<file path="src/rtl/lsu_pkg.sv">
// Shared definitions for the load/store unit: access sizes, FSM states,
// byte-lane geometry and small address helpers.
// Optional feature macro: LSU_MISALIGN_CHECK_EN (see load_store_unit.sv).
package lsu_pkg;

  localparam logic [1:0] SIZE_B = 2'b00;
  localparam logic [1:0] SIZE_H = 2'b01;
  localparam logic [1:0] SIZE_W = 2'b10;

  localparam int LANE_W = 8;
  localparam int LANES  = 4;

  typedef enum logic [1:0] {IDLE, ACCESS, MERGE, RESP} lsu_state_t;

  // The reserved encoding 2'b11 behaves exactly like a word access.
  function automatic logic [1:0] normSize(input logic [1:0] size);
    return (size == 2'b11) ? SIZE_W : size;
  endfunction

  // Halfwords must be even, words must sit on a 4-byte boundary.
  function automatic logic isMisaligned(input logic [1:0] size, input logic [1:0] offset);
    return ((size == SIZE_H) && offset[0]) || ((size == SIZE_W) && (offset != 2'b00));
  endfunction

  // Clears the address bits below the access size (used when no check is done).
  function automatic logic [1:0] alignOffset(input logic [1:0] size, input logic [1:0] offset);
    case (size)
      SIZE_B:  return offset;
      SIZE_H:  return {offset[1], 1'b0};
      default: return 2'b00;
    endcase
  endfunction

endpackage

</file>
<file path="src/rtl/lsu_byte_lane.sv">
// Combinational byte-lane datapath: load extraction with sign/zero
// extension, and the read-modify-write merge for sub-word stores.
module lsu_byte_lane
  import lsu_pkg::*;
(
  input  logic [31:0] loadWord,
  input  logic [1:0]  offset,
  input  logic [1:0]  size,
  input  logic        isUnsigned,
  input  logic [31:0] oldWord,
  input  logic [31:0] newData,
  output logic [31:0] loadData,
  output logic [31:0] mergedWord
);

  logic [7:0]  byteVal;
  logic [15:0] halfVal;

  assign byteVal = loadWord[{offset, 3'b000} +: LANE_W];
  assign halfVal = offset[1] ? loadWord[31:16] : loadWord[15:0];

  // Extend the selected lane to a full word according to size and signedness.
  always_comb begin
    loadData = loadWord;
    case (size)
      SIZE_B:  loadData = {{24{~isUnsigned & byteVal[7]}}, byteVal};
      SIZE_H:  loadData = {{16{~isUnsigned & halfVal[15]}}, halfVal};
      default: loadData = loadWord;
    endcase
  end

  genvar gi;
  generate
    for (gi = 0; gi < LANES; gi++) begin : gLane
      localparam logic [1:0] LANE_IDX = 2'(gi);
      logic       laneSel;
      logic [7:0] laneNew;

      // Decide whether this lane takes store data, and which store byte feeds it.
      always_comb begin
        laneSel = 1'b1;
        laneNew = newData[gi*LANE_W +: LANE_W];
        case (size)
          SIZE_B: begin
            laneSel = (offset == LANE_IDX);
            laneNew = newData[7:0];
          end
          SIZE_H: begin
            laneSel = (offset[1] == LANE_IDX[1]);
            laneNew = newData[(gi % 2)*LANE_W +: LANE_W];
          end
          default: begin
            laneSel = 1'b1;
            laneNew = newData[gi*LANE_W +: LANE_W];
          end
        endcase
      end

      assign mergedWord[gi*LANE_W +: LANE_W] = laneSel ? laneNew : oldWord[gi*LANE_W +: LANE_W];
    end
  endgenerate

endmodule

</file>
<file path="src/rtl/load_store_unit.sv">
// Load/store unit: valid/ready request side towards the core, aligned
// word-addressed port towards data memory. Sub-word stores use a
// read (ACCESS) then merged write (MERGE).
// Optional feature macro: LSU_MISALIGN_CHECK_EN -- when defined, misaligned
// requests complete with resp_err=1 and never touch memory; when undefined,
// low address bits below the access size are simply dropped.
module load_store_unit
  import lsu_pkg::*;
#(
  parameter int N = 32
) (
  input  logic         clk,
  input  logic         rst_n,
  input  logic         req_valid,
  output logic         req_ready,
  input  logic         req_write,
  input  logic [1:0]   req_size,
  input  logic         req_unsigned,
  input  logic [N-1:0] req_addr,
  input  logic [N-1:0] req_wdata,
  output logic         resp_valid,
  output logic [N-1:0] resp_rdata,
  output logic         resp_err,
  output logic [N-1:0] mem_adr,
  output logic [N-1:0] mem_wdata,
  output logic         mem_write,
  input  logic [N-1:0] mem_rdata
);

  lsu_state_t   stateReg, stateNext;
  logic [N-1:0] addrReg, wdataReg, oldReg, rdataReg;
  logic [1:0]   sizeReg;
  logic         unsignedReg, writeReg;
  logic [1:0]   reqSize, reqOffset;
  logic         reqMisaligned;
  logic [N-1:0] loadData, mergedWord;
  logic         accept;

  assign reqSize = normSize(req_size);
  assign accept  = (stateReg == IDLE) && req_valid;

`ifdef LSU_MISALIGN_CHECK_EN
  logic errReg;
  assign reqMisaligned = isMisaligned(reqSize, req_addr[1:0]);
  assign reqOffset     = req_addr[1:0];
  assign resp_err      = errReg && (stateReg == RESP);
`else
  assign reqMisaligned = 1'b0;
  assign reqOffset     = alignOffset(reqSize, req_addr[1:0]);
  assign resp_err      = 1'b0;
`endif

  assign mem_adr    = {addrReg[N-1:2], 2'b00};
  assign resp_rdata = rdataReg;

  lsu_byte_lane uLane (
    .loadWord   (mem_rdata),
    .offset     (addrReg[1:0]),
    .size       (sizeReg),
    .isUnsigned (unsignedReg),
    .oldWord    (oldReg),
    .newData    (wdataReg),
    .loadData   (loadData),
    .mergedWord (mergedWord)
  );

  // State and request latches; reset abandons any access in flight.
  always_ff @(posedge clk or negedge rst_n) begin
    if (!rst_n) begin
      stateReg    <= IDLE;
      addrReg     <= '0;
      wdataReg    <= '0;
      oldReg      <= '0;
      rdataReg    <= '0;
      sizeReg     <= SIZE_B;
      unsignedReg <= 1'b0;
      writeReg    <= 1'b0;
`ifdef LSU_MISALIGN_CHECK_EN
      errReg      <= 1'b0;
`endif
    end else begin
      stateReg <= stateNext;
      if (accept) begin
        addrReg     <= {req_addr[N-1:2], reqOffset};
        wdataReg    <= req_wdata;
        sizeReg     <= reqSize;
        unsignedReg <= req_unsigned;
        writeReg    <= req_write;
        rdataReg    <= '0;
`ifdef LSU_MISALIGN_CHECK_EN
        errReg      <= reqMisaligned;
`endif
      end else if (stateReg == ACCESS) begin
        if (!writeReg) begin
          rdataReg <= loadData;
        end else if (sizeReg != SIZE_W) begin
          oldReg <= mem_rdata;
        end
      end
    end
  end

  // Next-state and state-decoded outputs; memory strobes depend only on registers.
  always_comb begin
    stateNext  = stateReg;
    req_ready  = 1'b0;
    resp_valid = 1'b0;
    mem_write  = 1'b0;
    mem_wdata  = '0;
    case (stateReg)
      IDLE: begin
        req_ready = 1'b1;
        if (req_valid) begin
          stateNext = reqMisaligned ? RESP : ACCESS;
        end
      end
      ACCESS: begin
        if (writeReg && (sizeReg == SIZE_W)) begin
          mem_write = 1'b1;
          mem_wdata = wdataReg;
          stateNext = RESP;
        end else if (writeReg) begin
          stateNext = MERGE;
        end else begin
          stateNext = RESP;
        end
      end
      MERGE: begin
        mem_write = 1'b1;
        mem_wdata = mergedWord;
        stateNext = RESP;
      end
      RESP: begin
        resp_valid = 1'b1;
        stateNext  = IDLE;
      end
      default: stateNext = IDLE;
    endcase
  end

endmodule

</file>
<file path="config.mk">
export PLATFORM = asap7
export DESIGN_NAME = load_store_unit
export DESIGN_NICKNAME = d
export VERILOG_FILES = /design/src/rtl/lsu_pkg.sv /design/src/rtl/lsu_byte_lane.sv /design/src/rtl/load_store_unit.sv
export SDC_FILE = /design/constraint.sdc
export NUM_CORES = 1
export LEC_CHECK = 0
export BUFFER_PORTS_ARGS = -buffer_cell BUFx2_ASAP7_75t_R
export CAP_MARGIN = 20
export CORE_MARGIN = 1
export CORE_UTILIZATION = 40
export CORNER = BC
export DETAILED_ROUTE_END_ITERATION = 10
export PLACE_DENSITY = 0.65
export RECOVER_POWER = 100
export SYNTH_ARGS = -nofsm -noshare
export SYNTH_HDL_FRONTEND = slang
export SYNTH_HIERARCHICAL = 1
export SYNTH_MINIMUM_KEEP_SIZE = 0
export SYNTH_SLANG_ARGS = --single-unit
</file>
<file path="constraint.sdc">
# times in ps, capacitances in fF
create_clock -name clk -period 220 [get_ports clk]
set_input_delay 44 -clock clk [delete_from_list [all_inputs] [get_ports clk]]
set_output_delay 44 -clock clk [all_outputs]
set_load 5 [all_outputs]
</file>
==> flow_metrics.py, run 1 <==
metrics = {
    "run_status": {
        "outcome": "complete, but fails checks",
        "violations": "negative setup slack",
    },
    "setup_path": {
        "r2r_cells": 8,
        "regToRegStartpoint": "sizeReg[0]$_DFFE_PN0P_",
        "end_kind": "primary output",
        "required_ps": 176,
        "cp-start-kind": "register",
        "cp_max_fo": 17,
        "critical_path_class": "reg -> out",
        "regToRegEndpoint": "resp_rdata[9]$_DFFE_PN0P_",
        "ff2ff_setup_slack_ps": 2,
        "arrival_ps": 255,
    },
    "drt": {
        "wl_m4_um": 393,
        "drc": 0,
        "viasPerCell": 6.95,
        "vias": 9515,
        "dr.pass1.iters": 4,
        "ant_nets": 0,
        "wl_per_cell_um": 2.31,
        "m3WireLength_um": 1440,
        "wirelength_um": 3160,
        "dr.max_layer_used": "M5",
        "drt-initial-drc-count": 375,
        "m2_length_um": 1130,
    },
    "pwr": {
        "power_density_mw_per_mm2": 48900,
        "vdd.ir_drop.worst_uv": 12200,
        "p_leak_nw": 82.3,
        "finalPower_mw": 7.37,
    },
    "sta": {
        "timing.hold.ws_ps": 4.31,
        "max_freq_ghz": 3.34,
        "finalCritPeriodShare_pct": 136,
        "slew_headroom_pct": 53.4,
        "fin_crit_ps": 299,
        "rsz0062_at_grt": "yes",
        "worst_slack_ps": -79.4,
        "hold_violations": 0,
        "setup_violations": 35,
        "slew_violations": 0,
        "fin_skew_ps": 3.18,
        "worst_pin_slew_ps": 149,
    },
    "logic_synthesis": {
        "yosysWarningCount": 33,
        "synth_cell_type_count": 34,
        "synth_top_area_share_pct": 43.5,
        "synth_async_sr_flop_share_pct": 100,
        "synth-seq-cells": 134,
        "synth_commonest_cells": "136 x INVx1, 134 x DFFASRHQNx1, 117 x AO21x1",
        "syn_avg_cell_area_um2": 0.132,
        "syn_area_um2": 117,
        "seq_area_frac_synth_pct": 43.5,
        "synthCells": 888,
        "ys.flop_type": "DFFASRHQNx1",
        "synth.area.top_cells": "DFFASRHQNx1 43%, AO21x1 8.8%, AND2x2 8.3%, INVx1 5.1%, BUFx2 4.2%",
        "synth_most_common_cell": "INVx1",
        "synth_top_area_cell": "DFFASRHQNx1",
    },
    "floorplanning": {
        "die_h_um": 19.1,
        "io_pins": 203,
        "std_cell_rows": 62,
        "core_um2": 285,
        "start_util_pct": 41.0,
        "die_area_um2": 364,
        "die_x_um": 19.1,
    },
    "final_layout": {
        "syn2layout_area_growth_pct": 28.9,
        "antenna_cells": 0,
        "fin_util_pct": 52.9,
        "stdcell_area_um2": 151,
        "fin_nets": 1335,
        "drive_above_1_share_pct": 51.3,
    },
    "placed_design": {
        "gp_congestion": 0.580,
        "placed_cell_area_um2": 139,
        "portBuffers": 199,
        "hpwl_um": 2310,
    },
    "clock_tree": {
        "cts_buffer_depth": 2,
        "clkSinkCount": 134,
        "clockRootBuffer": "BUFx4",
        "clk_pin_slew_worst_paths_ps": 12,
        "cts_tree": "done",
        "ctsHtreeMaxLevel": 4,
        "cts_buffers": 17,
        "clk_latency_ps": 62,
    },
    "global_routing": {
        "grt_pass1_wl_um": 4690,
        "overflow": 0,
        "grt_start_max_net_pins": 42,
        "grt_pass1_vias": 8383,
        "grtUsageTotal_pct": 10.4,
    },
    "worst_hold_path": {
        "min-delay-start": "req_addr[1]",
        "hold_depth": 3,
        "hp-class": "in -> reg",
        "hold_end": "addrReg[1]$_DFFE_PN0P_",
    },
    "run": {
        "cap_violations": 0,
    },
}
## sequential cells by signal, indices dropped and copies added, names as in the netlist
name / count
addrReg: 32
writeReg: 1
wdataReg: 32
unsignedReg: 1
stateReg: 2
sizeReg: 2
resp_rdata: 32
oldReg: 32
## per-layer routing
metal,vias up,global-route usage [%]
M2,5081,24.1
M7,-,0
M5,0,4.47
M4,170,3.64
M1,3484,-
M3,780,19.1
M6,0,0
## worst max-delay path, cell delays in order, from the launching register on
cell	delay, ps
DFFASRHQNx1	46
INVx2	13
BUFx6f	20
AND2x2	17
AO21x1	15
OA211x2	22
AO21x1	16
AO32x2	27
BUFx6f	15
## power by group
part | leakage (nW) | internal [mW] | switching [mW]
clock network | 4.51 | 0.505 | 0.441
registers | 15.5 | 1.58 | 0.192
logic | 62.3 | 2.32 | 2.33
total | 82.3 | 4.41 | 2.96
## metrics by stage
stage | setup TNS, ps | std cells | worst slack [ps]
after floorplan | -127 | 1023 | -5.94
after global placement | -414 | 1308 | -16.1
after detailed placement | -471 | 1308 | -18.3
after CTS | -2418 | 1356 | -80.9
after global routing | -2707 | 1369 | -87.5
final | -2407 | 1369 | -79.4
## kinds of logic after synthesis
kind of cell	count (synthesis)	synth area share (%)
other	2	0.0749
and+or+nand+nor	234	17.7
buffers and inverters	236	12.6
DFF	134	43.5
AOI/OAI and AO/OA	282	26.1
## worst max path at each step
stage	to	slack, ps	from
final	mem_wdata[31]	-79	sizeReg[0]$_DFFE_PN0P_
after global routing	mem_wdata[31]	-88	sizeReg[0]$_DFFE_PN0P_
after CTS	mem_wdata[31]	-81	sizeReg[0]$_DFFE_PN0P_
after detailed placement	mem_wdata[15]	-18	sizeReg[0]$_DFFE_PN0P_
after global placement	mem_wdata[10]	-16	sizeReg[0]$_DFFE_PN0P_
after floorplan	mem_wdata[13]	-6	sizeReg[0]$_DFFE_PN0P_
## cell usage in the layout (no fill, tap or decap), types with 3 or more instances in the layout
cell         netlist  layout
AND2x2           111     103
AND2x4             1       9
AND3x1            12      11
AO211x2            3       3
AO21x1           117     114
AO21x2            21      25
AO221x1            5       5
AO221x2            4       4
AO222x2            7       7
AO32x2             0      30
BUFx10             0      17
BUFx2             68     176
BUFx3             13      49
BUFx6f            10      53
DFFASRHQNx1      134     134
INVx1            136     132
INVx2              3       4
INVx3              2       7
INVx4              0       4
INVx5              0       5
NAND2x1           33      33
NAND2x2            2       3
OA211x2           41      42
OA21x2            41      41
OA31x2             8       8
OR2x2             35      35
OR3x1             33      32
TIEHIx1            1     134
TIELOx1            1       3
## cell type report
type / instances / area [um2]
flip-flops and latches: 134 / 50.8
clock buffers: 18 / 3.60
clock inverters: 14 / 2.00
tie cells: 137 / 5.99
multi-input cells: 520 / 52.8
well taps: 124 / 3.62
repair buffers: 281 / 25.4
inverters: 141 / 6.37
fillers: 1546 / 134
## repair_timing
item | in CTS | in global routing
gates cloned | 5 | 2
gates resized for setup | 104 | 32
endpoints found under the hold margin | 23 | 1
pin swaps | 22 | 24
setup endpoints to repair | 53 | 71
setup buffers | 8 | 11
hold buffers | 3 | 1
Power figures use the tool's default switching activity.
==> run 2, diff against run 1 <==
Settings changed: CORE_UTILIZATION 40 to 50, PLACE_DENSITY 0.65 to 0.78.
==> run 2 against run 1 <==
Net effect: the flow still finishes with violations (negative setup slack); global-route usage up 1.4 points; first-iteration DRC count down 4.5%; power down 1.1%; via count up 1.1%; count of clock-buffer cells in the layout up 9; flip-flop and latch count unchanged; non-clock buffer count down 2; sequential share of layout area up 0.39 points; maximum frequency down 1.2%; critical path depth down 1; critical path type unchanged; largest power group unchanged.
==> flow_metrics.py, run 2 (same netlist as run 1, synthesis figures left out) <==
metrics = {
    "worst_hold_path": {
        "hold_end": "wdataReg[30]$_DFFE_PN0P_",
        "hp-class": "in -> reg",
        "min-delay-start": "req_wdata[30]",
        "hold_depth": 3,
    },
    "final_layout": {
        "drive_above_1_share_pct": 51.0,
        "stdcell_area_um2": 149,
        "regArea_um2": 50.8,
        "fin_nets": 1332,
        "mostFrequentLayoutCell": "BUFx2",
        "layout_common_cells": "189 x BUFx2, 134 x DFFASRHQNx1, 134 x TIEHIx1",
        "antenna_cells": 0,
        "syn2layout_area_growth_pct": 27.4,
        "final_cells": 1354,
        "multi_input_area_um2": 52.2,
        "nFillCells": 1267,
    },
    "placed_design": {
        "gp_congestion": 0.589,
        "dp_cells": 1295,
        "placed_cell_area_um2": 138,
        "place_ws_ps": -20.6,
        "hpwl_um": 2140,
        "portBuffers": 199,
    },
    "clock_tree": {
        "cts_buffers": 17,
        "clockRootBuffer": "BUFx4",
        "cts_tree": "done",
        "clkSinkCount": 134,
        "ctsHtreeMaxLevel": 4,
        "cts_buffer_depth": 2,
        "clk_latency_ps": 64,
        "clk_pin_slew_worst_paths_ps": 12,
    },
    "sta": {
        "rsz0062_at_grt": "yes",
        "worst_pin_slew_ps": 139,
        "fin_crit_ps": 303,
        "worst_slack_ps": -83.1,
        "finalCritPeriodShare_pct": 138,
        "slew_violations": 0,
        "max_freq_ghz": 3.30,
        "slew_headroom_pct": 56.7,
        "tns_ps": -2646,
        "hold_violations": 0,
        "setup_violations": 72,
        "fin_skew_ps": 6.01,
    },
    "global_routing": {
        "grtUsageTotal_pct": 11.8,
        "grt_pass1_vias": 8469,
        "grt_start_max_net_pins": 40,
        "overflow": 0,
        "grt_pass1_wl_um": 4500,
    },
    "drt": {
        "dr.pass1.iters": 4,
        "m2_length_um": 1010,
        "m3WireLength_um": 1400,
        "wirelength_um": 2970,
        "drc": 0,
        "vias": 9620,
        "drt-initial-drc-count": 358,
        "viasPerCell": 7.10,
        "wl_m4_um": 404,
        "ant_nets": 0,
        "wl_per_cell_um": 2.19,
    },
    "setup_path": {
        "r2r_cells": 9,
        "cp-start-kind": "register",
        "required_ps": 176,
        "critical_path_class": "reg -> out",
        "regToRegEndpoint": "resp_rdata[9]$_DFFE_PN0P_",
        "cp_max_fo": 8,
        "end_kind": "primary output",
        "arrival_ps": 259,
        "regToRegStartpoint": "sizeReg[0]$_DFFE_PN0P_",
        "ff2ff_setup_slack_ps": -10,
    },
    "floorplanning": {
        "std_cell_rows": 56,
        "die_h_um": 17.3,
        "die_x_um": 17.3,
        "io_pins": 203,
        "die_area_um2": 299,
        "core_um2": 230,
        "start_util_pct": 50.7,
    },
    "pwr": {
        "power_density_mw_per_mm2": 49000,
        "vdd.ir_drop.worst_uv": 12600,
        "p_leak_nw": 80.7,
        "finalPower_mw": 7.29,
    },
    "run_status": {
        "outcome": "complete, but fails checks",
        "violations": "negative setup slack",
    },
    "run": {
        "cap_violations": 0,
    },
}
[run 2: cell count changes in the layout (fill, tap and decap cells not counted), sizes merged]
cell / change
BUF: +7
INV: -6
CKINVDC: -3
NOR2: -1
[run 2: what timing repair did]
item | CTS | global route
setup endpoints to repair | 60 | 59
setup buffers | 7 | 2
hold buffers | 3 | 7
cloned | 7 | 1
endpoints found under the hold margin | 36 | 8
resized for setup | 109 | 22
pin swaps | 27 | 9
[run 2: area by class of cell]
| class | instances | share of cell area (%) |
|---|---|---|
| Multi-Input combinational cell | 519 | 35.1 |
| Sequential cell | 134 | 34.1 |
| Timing Repair Buffer | 279 | 16.7 |
| Inverter | 141 | 4.27 |
| Tie cell | 137 | 4.03 |
| Clock buffer | 27 | 3.31 |
| Tap cell | 112 | 2.19 |
| Clock inverter | 5 | 0.274 |
[run 2: worst max path at each step]
| stage | slack [ps] | start | to |
|---|---|---|---|
| final | -83 | sizeReg[0]$_DFFE_PN0P_ | mem_wdata[28] |
| after global routing | -89 | sizeReg[0]$_DFFE_PN0P_ | mem_wdata[28] |
| after CTS | -81 | sizeReg[0]$_DFFE_PN0P_ | mem_wdata[27] |
| after detailed placement | -21 | sizeReg[0]$_DFFE_PN0P_ | mem_wdata[17] |
| after global placement | -18 | sizeReg[0]$_DFFE_PN0P_ | mem_wdata[22] |
| after floorplan | -6 | sizeReg[0]$_DFFE_PN0P_ | mem_wdata[13] |
[run 2: per-layer routing]
layer	share of wire [%]	up-vias	GRT usage, %
M5	5.2	0	4.11
M7	0	-	0
M6	0	0	0
M2	34	5073	28.1
M4	14	158	3.27
M3	47	912	22.7
M1	-	3477	-
[run 2: through the flow]
step	utilization, %	hold slack, ps
6_report	64.6	2.05
5_1_grt	64.6	0.0139
4_1_cts	64.3	3.52
3_5_place_dp	60.1	47.6
3_3_place_gp	60.1	47.6
2_1_floorplan	-	27.1
[run 2: report_power, final]
group / total, mW / switching [mW] / leakage, nW / internal (mW)
combinational: 4.51 / 2.28 / 60.4 / 2.23
sequential: 1.78 / 0.192 / 15.5 / 1.59
clock: 0.998 / 0.375 / 4.85 / 0.622
total: 7.29 / 2.85 / 80.7 / 4.44
[run 2: critical path, stage by stage (launching register included)]
cell and delay, ps:
DFFASRHQNx1 45, INVx2 14, OR2x2 23, AO21x2 24
OA211x2 28, AO21x1 17, AO32x2 26, BUFx6f 15
==> run 3, diff against run 2 <==
Clock period 220 ps to 245 ps, I/O delays scaled along.
==> run 3 against run 2 <==
Net effect: the run still ends with negative setup slack unresolved; largest cell class unchanged; largest power group unchanged; highest routed layer unchanged; hold slack improved by 3.2 ps; power is 14% lower; via count shrank 1.8%.
==> flow_metrics.py, run 3 (same netlist as run 1, synthesis figures left out) <==
metrics = {
    "final_layout": {
        "layout_common_cells": "183 x BUFx2, 134 x INVx1, 134 x DFFASRHQNx1, 134 x TIEHIx1, 115 x AO21x1",
        "regArea_um2": 50.8,
        "antenna_cells": 0,
        "multi_input_area_um2": 51.4,
        "syn2layout_area_growth_pct": 23.6,
        "drive_above_1_share_pct": 47.5,
        "final_cells": 1336,
        "stdcell_area_um2": 144,
        "fin_nets": 1314,
        "nFillCells": 1218,
        "fin_util_pct": 62.7,
        "mostFrequentLayoutCell": "BUFx2",
    },
    "floorplanning": {
        "die_h_um": 17.3,
        "std_cell_rows": 56,
        "io_pins": 203,
        "die_x_um": 17.3,
        "die_area_um2": 299,
        "start_util_pct": 50.7,
        "core_um2": 230,
    },
    "sta": {
        "slew_violations": 0,
        "setup_violations": 40,
        "tns_ps": -1970,
        "worst_slack_ps": -66.7,
        "worst_pin_slew_ps": 144,
        "fin_skew_ps": 3.63,
        "fin_crit_ps": 312,
        "finalCritPeriodShare_pct": 127,
        "max_freq_ghz": 3.21,
        "timing.hold.ws_ps": 5.26,
        "slew_headroom_pct": 55.1,
        "rsz0062_at_grt": "yes",
        "hold_violations": 0,
    },
    "drt": {
        "wirelength_um": 2940,
        "m2_length_um": 983,
        "ant_nets": 0,
        "m3WireLength_um": 1390,
        "dr.pass1.iters": 4,
        "drt-initial-drc-count": 336,
        "wl_per_cell_um": 2.20,
        "wl_m4_um": 391,
        "viasPerCell": 7.07,
        "drc": 0,
        "vias": 9450,
    },
    "worst_hold_path": {
        "min-delay-start": "req_size[1]",
        "hp-class": "in -> reg",
        "hold_depth": 3,
    },
    "pwr": {
        "p_clk_share_pct": 14.1,
        "p_int_mw": 3.75,
        "power_frac_seq_pct": 25.4,
        "power_density_mw_per_mm2": 43600,
        "finalPower_mw": 6.30,
        "vdd.ir_drop.worst_uv": 12100,
        "switching_share_pct": 40.4,
        "switchingPower_mw": 2.55,
        "p_comb_share_pct": 60.5,
        "p_leak_nw": 75.5,
    },
    "global_routing": {
        "grt_pass1_wl_um": 4390,
        "grtUsageTotal_pct": 11.5,
        "grt_pass1_vias": 8382,
        "overflow": 0,
        "grt_start_max_net_pins": 41,
    },
    "placed_design": {
        "portBuffers": 199,
        "gp_congestion": 0.581,
        "place_ws_ps": -8.06,
        "placed_cell_area_um2": 136,
        "hpwl_um": 2150,
        "dp_cells": 1282,
    },
    "clock_tree": {
        "cts_buffer_depth": 2,
        "cts_buffers": 17,
        "cts_tree": "done",
        "clk_pin_slew_worst_paths_ps": 12,
        "clk_latency_ps": 62,
        "clkSinkCount": 134,
        "clockRootBuffer": "BUFx4",
        "ctsHtreeMaxLevel": 4,
    },
    "setup_path": {
        "cp-start-kind": "register",
        "ff2ff_setup_slack_ps": -0.4,
        "required_ps": 196,
        "r2r_cells": 9,
        "cp_max_fo": 8,
        "regToRegStartpoint": "sizeReg[1]$_DFFE_PN0P_",
        "critical_path_class": "reg -> out",
        "critPathLaunch": "sizeReg[0]$_DFFE_PN0P_",
        "end_kind": "primary output",
        "arrival_ps": 263,
    },
    "run_status": {
        "outcome": "complete, but fails checks",
        "violations": "negative setup slack",
    },
    "run": {
        "cap_violations": 0,
    },
}
==> run 3: cell types whose count changed in the layout (fill, tap and decap cells not counted), moves of 3 or more <==
| cell | delta |
|---|---|
| BUFx8 | -4 |
| AO32x2 | -30 |
| INVx3 | -3 |
| BUFx2 | -6 |
| BUFx4f | -5 |
| INVx4 | +3 |
| AO32x1 | +30 |
| BUFx3 | +28 |
| BUFx6f | -37 |
| INVx5 | +3 |
==> run 3: layout make-up <==
| class | instances | share of cell area [%] |
|---|---|---|
| clock buffer | 21 | 2.94 |
| clock inverter | 11 | 0.859 |
| timing repair buffer | 262 | 14.6 |
| multi-input combinational | 518 | 35.6 |
| tap | 112 | 2.26 |
| tie | 137 | 4.15 |
| sequential | 134 | 35.2 |
| inverter | 141 | 4.36 |
==> run 3: worst max-delay path: stages (launching register included) <==
cell and delay (ps):
DFFASRHQNx1 48, INVx2 14, BUFx6f 17, BUFx6f 14, OA21x2 17, AO21x1 15, AND2x2 14, AO21x1 15
AO32x1 25, BUFx3 18
==> run 3: routing by layer <==
| metal | track usage (%) | part of all wire (%) | vias up |
|---|---|---|---|
| M7 | 0 | 0 | - |
| M6 | 0 | 0 | 0 |
| M5 | 4.57 | 6.0 | 0 |
| M4 | 4.01 | 13 | 161 |
| M3 | 22.3 | 47 | 846 |
| M2 | 26.0 | 33 | 5003 |
| M1 | - | - | 3440 |
==> run 3: power by group through the flow <==
stage	sequential [mW]	clock, mW	combinational [mW]
finish	1.60	0.887	3.81
global route	1.62	0.920	3.94
CTS	1.60	0.894	3.74
detailed placement	1.61	0	3.65
global placement	1.61	0	3.63
floorplan	1.60	0	3.14
==> run 3: timing repair <==
action                     in CTS  in global routing
gates resized for setup        40                 12
pin swaps                      17                 14
setup endpoints to repair      37                 39
hold buffers                    1                  2
setup buffers                   4                 12
hold endpoints to repair       26                  2
gates cloned                    1                  3
==> run 3: final timing paths <==
| kind | to |
|---|---|
| max in group asynchronous | addrReg[31]$_DFFE_PN0P_ |
| worst max-delay path | mem_wdata[9] |
| min in group asynchronous | addrReg[5]$_DFFE_PN0P_ |
| worst min register to register | addrReg[6]$_DFFE_PN0P_ |
| worst max register to register | oldReg[10]$_DFFE_PN0P_ |
| worst min-delay path | addrReg[0]$_DFFE_PN0P_ |
